`src/rtl/mips_alu_pkg.sv`:
```
// Shared MIPS ALU definitions: control codes used by the EX ALU and its decoder,
// plus the state encoding of the shift-add multiply sequencer.
package mips_alu_pkg;

  localparam logic [3:0] CTL_AND  = 4'b0000;
  localparam logic [3:0] CTL_OR   = 4'b0001;
  localparam logic [3:0] CTL_ADDU = 4'b0010;
  localparam logic [3:0] CTL_SRL  = 4'b0011;
  localparam logic [3:0] CTL_SUBU = 4'b0110;
  localparam logic [3:0] CTL_SLT  = 4'b0111;
  localparam logic [3:0] CTL_XOR  = 4'b1001;
  localparam logic [3:0] CTL_SLL  = 4'b1010;
  localparam logic [3:0] CTL_SRA  = 4'b1011;
  localparam logic [3:0] CTL_NOR  = 4'b1100;
  localparam logic [3:0] CTL_SLTU = 4'b1110;

  typedef enum logic [1:0] {
    IDLE = 2'd0,
    RUN  = 2'd1,
    DONE = 2'd2
  } seq_state_t;

endpackage

```
`src/rtl/mult_alu_sequencer.sv`:
```
// MULTU controller: borrows the shared EX ALU for one shift-add step per cycle
// and delivers a full 2*WIDTH-bit unsigned product into registered hi/lo.
module mult_alu_sequencer
  import mips_alu_pkg::*;
#(
  parameter int         WIDTH    = 32,
  parameter logic [3:0] ALU_ADDU = CTL_ADDU
) (
  input  logic             clk,
  input  logic             rst,
  input  logic             start,
  input  logic             flush,
  input  logic [WIDTH-1:0] op_a,
  input  logic [WIDTH-1:0] op_b,
  output logic             busy,
  output logic             done,
  output logic [WIDTH-1:0] hi,
  output logic [WIDTH-1:0] lo,
  output logic             alu_own,
  output logic [WIDTH-1:0] alu_in1,
  output logic [WIDTH-1:0] alu_in2,
  output logic [3:0]       alu_ctrl,
  input  logic [WIDTH-1:0] alu_out
);

  localparam int               CNT_W = $clog2(WIDTH) + 1;
  localparam logic [CNT_W-1:0] LAST  = CNT_W'(WIDTH - 1);

  // Handshake: start is accepted only in IDLE with flush low. busy is high for
  // the WIDTH RUN cycles plus the DONE cycle; done pulses for one cycle in DONE,
  // and hi/lo carry the new product from the following cycle until the next
  // completion. A flush in RUN/DONE returns to IDLE with hi/lo untouched.
  seq_state_t       state;
  logic [WIDTH-1:0] mcand;
  logic [WIDTH-1:0] acc;
  logic [WIDTH-1:0] mplr;
  logic [CNT_W-1:0] cnt;
  logic [WIDTH-1:0] sum;
  logic             carry;

  // alu_own is registered and high exactly while in RUN, so it gates the operands.
  assign alu_in1 = alu_own ? acc   : '0;
  assign alu_in2 = alu_own ? mcand : '0;

  // An unsigned add overflowed iff the wrapped result is smaller than an addend.
  always_comb begin
    sum   = acc;
    carry = 1'b0;
    if (mplr[0]) begin
      sum   = alu_out;
      carry = (alu_out < acc);
    end
  end

  always_ff @(posedge clk) begin
    if (rst) begin
      state    <= IDLE;
      mcand    <= '0;
      acc      <= '0;
      mplr     <= '0;
      cnt      <= '0;
      busy     <= 1'b0;
      done     <= 1'b0;
      hi       <= '0;
      lo       <= '0;
      alu_own  <= 1'b0;
      alu_ctrl <= 4'b0000;
    end else begin
      alu_ctrl <= ALU_ADDU;
      done     <= 1'b0;
      case (state)
        IDLE: begin
          if (start && !flush) begin
            mcand   <= op_a;
            mplr    <= op_b;
            acc     <= '0;
            cnt     <= '0;
            state   <= RUN;
            busy    <= 1'b1;
            alu_own <= 1'b1;
          end
        end
        RUN: begin
          if (flush) begin
            state   <= IDLE;
            busy    <= 1'b0;
            alu_own <= 1'b0;
          end else begin
            acc  <= {carry, sum[WIDTH-1:1]};
            mplr <= {sum[0], mplr[WIDTH-1:1]};
            cnt  <= cnt + 1'b1;
            if (cnt == LAST) begin
              state   <= DONE;
              alu_own <= 1'b0;
              done    <= 1'b1;
            end
          end
        end
        DONE: begin
          state <= IDLE;
          busy  <= 1'b0;
          if (!flush) begin
            hi <= acc;
            lo <= mplr;
          end
        end
        default: begin
          state   <= IDLE;
          busy    <= 1'b0;
          alu_own <= 1'b0;
        end
      endcase
    end
  end

  a_own_implies_busy : assert property (@(posedge clk) disable iff (rst) alu_own |-> busy);
  a_done_implies_busy : assert property (@(posedge clk) disable iff (rst) done |-> busy);

endmodule

```
`config.mk`:
```
export PLATFORM = ihp-sg13g2
export DESIGN_NAME = mult_alu_sequencer
export DESIGN_NICKNAME = d
export VERILOG_FILES = /design/src/rtl/mips_alu_pkg.sv /design/src/rtl/mult_alu_sequencer.sv
export SDC_FILE = /design/constraint.sdc
export NUM_CORES = 1
export LEC_CHECK = 0
export BUFFER_PORTS_ARGS = -buffer_cell sg13g2_buf_2
export CELL_PAD_IN_SITES_DETAIL_PLACEMENT = 1
export CELL_PAD_IN_SITES_GLOBAL_PLACEMENT = 2
export CORE_MARGIN = 30
export CORE_UTILIZATION = 37
export CTS_CLUSTER_DIAMETER = 100
export DETAILED_ROUTE_END_ITERATION = 6
export GPL_ROUTABILITY_DRIVEN = 0
export GPL_TIMING_DRIVEN = 0
export PLACE_DENSITY = 0.95
export SYNTH_ARGS = -nofsm -noshare
export SYNTH_HDL_FRONTEND = slang
export SYNTH_SLANG_ARGS = --single-unit
```
`constraint.sdc`:
```
create_clock -name clk -period 1.8 [get_ports clk]
set_clock_uncertainty 0.05 [all_clocks]
set_input_delay 0.18 -clock clk [delete_from_list [all_inputs] [get_ports clk]]
set_output_delay 0.18 -clock clk [all_outputs]
set_load 0.01 [all_outputs]
```
==> run_results.csv, run 1 <==
group,metric,value,unit
status,status,"complete, but fails checks",
status,violations,"max-fanout violations",
sta,fmax,608,MHz
clock_network,root_buffer,"buf_8",
finish,fin_area,22500,um^2
sta,fin_crit_sh,91.4,%
floorplan,taps,0,
place,place_ws,-40.8,ps
power,pwr_density_cell,442,nW/um^2
setup_path,r2r_slack,150,ps
yosys,avgSynthCellArea,15.3,um^2
drt,drcViolationCount,0,
grt,grt_usage,8.98,%
floorplan,ios,235,
yosys,yosysUniqueCellTypes,33,
power,ir_drop,18.3,mV
power,p_sw_share,17.4,%
setup_path,rr_worst_depth,9,
setup_path,crit_end,"mcand[29]",
finish,antenna-diode-count,0,
sta,hold_violations,0,
sta,fanout_violations,1,
setup_path,path_class,"flip-flop to flip-flop",
power,seqPwrFrac,53.5,%
sta,slew-limit-headroom,89.7,%
yosys,synth_cells,1057,
grt,grt-ovfl-total,0,
finish,area.sequential,8430,um^2
setup_path,cp_max_fo,8,
power,switching_power,0.00173,W
grt,antenna_found_initial,0,
yosys,yosys_warnings,1,
finish,layout-drive-gt1-share,20.0,%
sta,setup_viol,0,
yosys,yosys.area.top_type,"dfrbpq_1",
floorplan,rows,55,
power,p_clk_share,40.1,%
power,intPower,0.00820,W
place,dp.cells,1529,
setup_path,r2r-start,"state[1]",
drt,drt-vias-per-instance,5.39,
yosys,yosys_register_bits,172,
setup_path,cp-end-kind,"flip-flop",
clock_network,cts_max_level,5,
grt,first_global_vias,9485,
power,leakage,1280,nW
place,placement.io_buffers,229,
clock_network,clk_latency,370,ps
place,dp_hpwl,39700,um
floorplan,die_w,269,um
finish,final_common_cell,"nand2_1",
run,maxCapViolCount,0,
drt,wire_per_inst,30.4,um
drt,first_pass_iters,5,
finish,final_nets,1729,
place,postPlaceCellArea,20100,um^2
floorplan,start_util,37.4,%
finish,instances_no_fill,1639,
yosys,yosysSeqAreaShare,51.9,%
sta,tightest_slew,257,ps
finish,multi_input_area,6770,um^2
drt,drtAntennaViolNets,0,
finish,syn_to_final_growth,38.5,%
clock_network,path_clk_slew,30,ps
drt,routed_wl,49900,um
floorplan,die-area,72600,um^2
power,power,0.00993,W
yosys,synth.top_cell.area_share,51.9,%
sta,rsz0062_at_grt,"false",
yosys,synth_area,16200,um^2
sta,drv_slew,0,
setup_path,worstSetupStartpoint,"state[1]",
sta,worst_slack,155,ps
floorplan,fp.coreArea,43400,um^2
worst_hold_path,hold_path_class,"primary input to flip-flop",
finish,final_cell_mix,"nand2_1, buf_2, dfrbpq_1, tiehi, a21oi_1",
drt,drtIter0Drc,546,
setup_path,required,1990,ps
clock_network,cts_setup_buffers,0,
finish,n_fill_cell,3060,
setup_path,cp-start-kind,"flip-flop",
clock_network,numCtsBuffers,49,
yosys,synth_area_leaders,"dfrbpq_1, nand2_1, a21oi_1",
drt,vias,8834,
setup_path,cp.arrival,1830,ps
floorplan,die_h,269,um
setup_path,r2r_end,"mcand[29]",
sta,whs,25.7,ps
clock_network,ctsLongestPathBuffers,3,
sta,period_needed,1650,ps
power,p_comb_share,6.5,%
clock_network,cts_tree,"done",
grt,grt_max_degree,17,
grt,grt_pass1_wl,73300,um
clock_network,cts_sinks,172,
metal layers:
metal	track usage (%)	part of all wire (%)	wire length [um]	vias to the layer above
Metal1	-	-	-	4596
Metal2	23.9	57	28400	4098
Metal3	13.1	41	20200	140
Metal4	0.0711	2.5	1260	0
Metal5	0	0	0	-
flip-flops by register name, indices dropped and copies added (netlist names):
| register | cells |
|---|---|
| acc | 32 |
| alu_ctrl | 1 |
| alu_own | 1 |
| busy | 1 |
| cnt | 6 |
| done | 1 |
| hi | 32 |
| lo | 32 |
| mcand | 32 |
| mplr | 32 |
| state | 2 |
metrics by stage:
step	util (%)	setup TNS [ps]
6_report	51.8	0
5_1_grt	51.8	0
4_1_cts	51.7	0
3_5_place_dp	46.2	-212
3_3_place_gp	45.0	0
2_1_floorplan	-	0
synthesized netlist by cell type:
cell and n:
a22oi_1 36, buf_4 5, o21ai_1 18, inv_1 21, nor4_2 1, nor2b_2 1
a221oi_1 10, a21o_1 3, nor2b_1 12, nand4_1 4, nand3_1 4, xor2_1 5
nor4_1 3, nand3b_1 5, buf_16 2, mux2_1 26, buf_1 63, xnor2_1 8
and2_1 60, tiehi 1, tielo 1, or2_1 3, nand2_1 275, nor2_2 3
and4_1 2, nor3_1 9, a21oi_2 1, buf_2 30, nor2_1 82, and3_1 1
dfrbpq_1 172, nand2b_1 24, a21oi_1 166
cell type report:
class                           count  share of cell area [%]
Buffer                             98                    3.91
Sequential cell                   172                    37.5
Timing Repair Buffer              350                    15.3
Tie cell                          175                    5.65
Multi-Input combinational cell    762                    30.2
Inverter                           21                   0.509
Clock inverter                     12                   0.291
Clock buffer                       49                    6.69
what timing repair did:
item	4_1_cts	5_1_grt
endpoints found under the hold margin	50	1
resized for setup	2	6
hold buffers	50	1
endpoints found under the setup margin	24	42
kinds of logic after synthesis:
kind of cell | after synthesis | synth area share (%)
multiplexers | 26 | 2.91
AO/OA/AOI/OAI | 234 | 13.9
XOR/XNOR | 13 | 1.16
other | 2 | 0.0895
buffers and inverters | 121 | 6.21
flip-flops | 172 | 51.9
AND/OR/NAND/NOR | 489 | 23.8
power groups by stage:
| stage | clock [W] | combinational (W) | sequential (W) |
|---|---|---|---|
| after floorplan | 0 | 0.000307 | 0.00534 |
| after global routing | 0.00419 | 0.000713 | 0.00531 |
| after CTS | 0.00401 | 0.000636 | 0.00531 |
| final | 0.00398 | 0.000641 | 0.00531 |
| after global placement | 0 | 0.000511 | 0.00535 |
| after detailed placement | 0 | 0.000561 | 0.00535 |
critical path, stage by stage (launching register included):
cell and delay (ps):
dfrbpq_1 200, buf_16 90, buf_1 140, nor4_1 190, buf_1 180, buf_4 170
buf_2 110, buf_2 160, nand2_1 130, a21oi_1 100
how the worst min path moves through the flow:
stage,startpoint,to,slack (ps),cells past startpoint
finish,op_b[3],mplr[3],30,5
detailed placement,mcand[22],mcand[22],240,2
global route,op_b[5],mplr[5],9,5
CTS,op_b[5],mplr[5],0.04,5
floorplan,cnt[4],cnt[4],220,2
global placement,mcand[19],mcand[19],230,2
Note: power is estimated with default switching activity, not from simulation.
==> run 2, diff against run 1 <==
GPL_TIMING_DRIVEN = unset   (was 0)
==> run 2 against run 1 <==
Effect of this change:
- the run still ends with max-fanout violations unresolved
- critical path type is now flip-flop to output pin
- non-clock buffer count is 48 lower
- worst setup slack better by 19 ps
- highest routed layer is now Metal5
- register-to-register slack better by 170 ps
- routed wire length is 12% lower
- cell count fell by 2.9%
- worst hold slack worse by 9.7 ps
- largest cell class unchanged
- fmax rose by 1.2%
- critical path depth decreased by 4
- flip-flop and latch count stayed put
==> run_results.csv, run 2 (same netlist as run 1, synthesis figures left out) <==
group,metric,value,unit
drt,drcViolationCount,0,
sta,drv_slew,0,
drt,drt-vias-per-instance,5.35,
drt,routed_wl,44000,um
clock_network,root_buffer,"buf_8",
sta,fanout_violations,1,
clock_network,cts_setup_buffers,0,
clock_network,ctsLongestPathBuffers,3,
clock_network,cts_sinks,172,
floorplan,taps,0,
run,maxCapViolCount,0,
finish,area.sequential,8430,um^2
clock_network,cts_tree,"done",
sta,worst_slack,174,ps
floorplan,die_w,269,um
finish,final_nets,1681,
clock_network,clk_latency,370,ps
finish,multi_input_area,6770,um^2
grt,busiest_layer,"Metal2",
finish,antenna-diode-count,0,
sta,tightest_slew,307,ps
grt,grt_pass1_wl,65700,um
finish,final_cell_mix,"nand2_1, buf_2, dfrbpq_1, tiehi, a21oi_1",
power,p_sw_share,16.8,%
place,placement.io_buffers,231,
place,dp_hpwl,34900,um
grt,grt-ovfl-total,0,
sta,hold_violations,0,
setup_path,path_cells,"buf_2 -> buf_1 -> buf_1 -> and2_1 -> buf_2",
status,status,"complete, but fails checks",
power,leakage,1310,nW
sta,whs,16.0,ps
worst_hold_path,hold_path_class,"primary input to flip-flop",
grt,use_metal4,0.207,%
power,p_clk_share,40.1,%
finish,final_common_cell,"nand2_1",
floorplan,fp.coreArea,43400,um^2
setup_path,cp-start-kind,"flip-flop",
power,intPower,0.00818,W
setup_path,cp_max_fo,8,
grt,grt_usage,7.92,%
power,p_comb_share,5.9,%
sta,slew-limit-headroom,87.8,%
grt,use_metal3,11.4,%
power,seqPwrFrac,54.0,%
grt,antenna_found_initial,0,
finish,syn_to_final_growth,35.4,%
sta,setup_viol,0,
sta,fin_crit_sh,90.4,%
place,place_ws,323,ps
sta,period_needed,1630,ps
sta,fmax,615,MHz
floorplan,rows,55,
sta,rsz0062_at_grt,"false",
drt,drtAntennaViolNets,0,
floorplan,start_util,37.4,%
setup_path,required,1570,ps
grt,first_global_vias,8938,
drt,wire_per_inst,27.6,um
status,violations,"max-fanout violations",
clock_network,numCtsBuffers,49,
sta,setup_tns,0,ps
finish,n_fill_cell,3075,
power,pwr_density_cell,448,nW/um^2
grt,grtUsagemetal2,21.1,%
floorplan,ios,235,
power,switching_power,0.00165,W
drt,first_pass_iters,4,
drt,vias,8512,
power,power,0.00983,W
setup_path,critical_path.max_stage_delay,280,ps
floorplan,die-area,72600,um^2
setup_path,cp.arrival,1400,ps
setup_path,cpMaxStageDelayCell,"dfrbpq_1",
floorplan,die_h,269,um
clock_network,cts_max_level,5,
setup_path,path_class,"flip-flop to output pin",
setup_path,cp-end-kind,"output pin",
clock_network,path_clk_slew,30,ps
power,ir_drop,11.7,mV
finish,layout-drive-gt1-share,19.0,%
drt,drtIter0Drc,355,
grt,grt_max_degree,17,
## run 2: path summary, 6_finish.rpt
kind | startpoint | end | slack (ps) | cells past startpoint
worst max register to register | state[0] | acc[20] | 320 | 7
worst min register to register | hi[13] | hi[13] | 240 | 2
worst min-delay path | op_b[23] | mplr[23] | 20 | 5
worst max-delay path | alu_own | alu_in2[23] | 170 | 5
## run 2: worst max-delay path: cells and delay by family, from the launching register on
family,cells,cell delay [ps]
DFF,1,280
and+or+nand+nor,1,140
buffers and inverters,4,610
## run 2: power groups by stage
stage          sequential, W  combinational, W  clock [W]
2_1_floorplan        0.00534          0.000307          0
3_3_place_gp         0.00536          0.000492          0
3_5_place_dp         0.00536          0.000503          0
4_1_cts              0.00531          0.000571    0.00401
5_1_grt              0.00532          0.000650    0.00417
6_report             0.00532          0.000579    0.00394
## run 2: routing by layer
| layer | wire, um | vias to the layer above |
|---|---|---|
| Metal1 | - | 4501 |
| Metal2 | 25500 | 3906 |
| Metal3 | 17700 | 101 |
| Metal4 | 720 | 4 |
| Metal5 | 16 | - |
## run 2: what timing repair did
action | 4_1_cts | 5_1_grt
endpoints found under the hold margin | 48 | 1
hold buffers | 47 | 1
setup endpoints to repair | 0 | 5
resized for setup | 0 | 1
## run 2: layout make-up
type / count / area share, %
clock buffer: 49 / 6.85
clock inverter: 12 / 0.297
inverter: 21 / 0.520
multi-input combinational: 762 / 30.8
sequential: 172 / 38.4
tie: 175 / 5.78
timing repair buffer: 400 / 17.3
## run 2: through the flow
step           area, um^2  cells  utilization [%]
2_1_floorplan       17500   1230                -
3_3_place_gp        19600   1482             45.2
3_5_place_dp        19600   1482             45.2
4_1_cts             21900   1590             50.6
5_1_grt             22000   1591             50.6
6_report            22000   1591             50.6
==> run 3, diff against run 2 <==
BUFFER_PORTS_ARGS = -buffer_cell sg13g2_buf_4   (was -buffer_cell sg13g2_buf_2)
SLEW_MARGIN = 10   (was unset)
==> run 3 against run 2 <==
Effect of this change:
- the flow still finishes with violations (max-fanout violations)
- clock power is 1% higher
- highest routed layer unchanged
- fmax grew 1.5%
- sequential power about the same
==> run_results.csv, run 3 (same netlist as run 1, synthesis figures left out) <==
group,metric,value,unit
finish,final_common_cell,"nand2_1",
finish,antenna-diode-count,0,
floorplan,die_w,269,um
drt,drcViolationCount,0,
grt,grt-ovfl-total,0,
grt,first_global_vias,9222,
status,violations,"max-fanout violations",
setup_path,r2r_slack,340,ps
finish,syn_to_final_growth,42.2,%
clock_network,cts_sinks,172,
sta,setup_viol,0,
finish,n_fill_cell,3021,
grt,grt_usage,8.20,%
clock_network,path_clk_slew,30,ps
setup_path,cp.arrival,1370,ps
floorplan,taps,0,
drt,vias,8532,
sta,setup_tns,0,ps
floorplan,rows,55,
sta,fmax,624,MHz
drt,drtAntennaViolNets,0,
sta,drv_slew,0,
setup_path,cp-start-kind,"flip-flop",
sta,hold_violations,0,
sta,worst_slack,198,ps
grt,antenna_found_initial,0,
floorplan,ios,235,
worst_hold_path,hold_path_class,"primary input to flip-flop",
place,place_ws,319,ps
clock_network,numCtsBuffers,49,
grt,grt_pass1_wl,68200,um
finish,final_cell_mix,"nand2_1, buf_4, dfrbpq_1, tiehi, a21oi_1",
clock_network,ctsLongestPathBuffers,3,
sta,tightest_slew,407,ps
finish,final_util,53.1,%
sta,slew-limit-headroom,83.8,%
clock_network,cts_tree,"done",
setup_path,r2r-start,"state[0]",
power,pwr_density_cell,430,nW/um^2
finish,final_nets,1666,
drt,wire_per_inst,28.9,um
clock_network,cts_max_level,5,
floorplan,die-area,72600,um^2
clock_network,cts_setup_buffers,0,
finish,layout-drive-gt1-share,19.0,%
sta,fin_crit_sh,89.0,%
drt,first_pass_iters,4,
clock_network,root_buffer,"buf_8",
place,dp_hpwl,35700,um
run,maxCapViolCount,0,
finish,area.sequential,8430,um^2
power,leakage,1270,nW
floorplan,start_util,37.4,%
power,power,0.00992,W
floorplan,die_h,269,um
setup_path,worstSetupStartpoint,"alu_own",
setup_path,cp-end-kind,"output pin",
clock_network,ctsHoldBuffers,41,
clock_network,clk_latency,370,ps
power,ir_drop,7.98,mV
setup_path,rr_worst_depth,6,
setup_path,crit_end,"alu_in1[14]",
sta,whs,24.6,ps
clock_network,cts_resized,0,
sta,rsz0062_at_grt,"false",
finish,multi_input_area,6770,um^2
drt,drt-vias-per-instance,5.41,
sta,period_needed,1600,ps
setup_path,required,1570,ps
floorplan,fp.coreArea,43400,um^2
grt,grt_max_degree,17,
drt,routed_wl,45600,um
setup_path,cp_max_fo,8,
sta,fanout_violations,1,
drt,drtIter0Drc,403,
setup_path,r2r_end,"acc[12]",
setup_path,path_class,"flip-flop to output pin",
place,placement.io_buffers,231,
status,status,"complete, but fails checks",
run 3: cell count changes in the layout (fill, tap and decap cells not counted), sizes merged:
cell | before | now
dlygate4sd3 | 48 | 43
buf | 401 | 391
run 3: how the worst min path moves through the flow:
| stage | start | end | slack [ps] | cells past startpoint |
|---|---|---|---|---|
| 2_1_floorplan | cnt[4] | cnt[4] | 220 | 2 |
| 3_3_place_gp | mcand[30] | mcand[30] | 230 | 2 |
| 3_5_place_dp | mcand[20] | mcand[20] | 240 | 2 |
| 4_1_cts | op_b[9] | mplr[9] | 0.2 | 5 |
| 5_1_grt | op_b[20] | mplr[20] | 0.3 | 5 |
| 6_report | op_b[1] | mplr[1] | 20 | 5 |
run 3: layout make-up:
| class | count | share of cell area [%] |
|---|---|---|
| multi-input combinational | 762 | 29.4 |
| inverter | 21 | 0.496 |
| clock inverter | 12 | 0.283 |
| sequential | 172 | 36.5 |
| clock buffer | 49 | 6.52 |
| timing repair buffer | 385 | 21.3 |
| tie | 175 | 5.51 |
run 3: metal layers:
metal / global-route usage, % / part of all wire (%) / wire length (um) / vias up
Metal5: 0 / 0.026 / 12 / -
Metal4: 0.113 / 2.0 / 928 / 2
Metal1: - / - / - / 4458
Metal2: 21.9 / 58 / 26300 / 3946
Metal3: 11.9 / 40 / 18300 / 126
run 3: stage by stage:
stage	cell area, um^2	cells
final	23100	1576
after global routing	23100	1576
after CTS	23000	1574
after detailed placement	20800	1472
after global placement	20800	1472
after floorplan	17500	1230
run 3: worst max-delay path, stage by stage, from the launching register on:
cell,delay [ps]
dfrbpq_1,290
buf_1,200
buf_4,150
buf_1,150
and2_1,120
buf_4,90
run 3: report_power, final:
part / switching (W) / internal, W / total [W]
registers: 0.0000399 / 0.00527 / 0.00531
logic: 0.000336 / 0.000294 / 0.000630
clock network: 0.00132 / 0.00266 / 0.00398
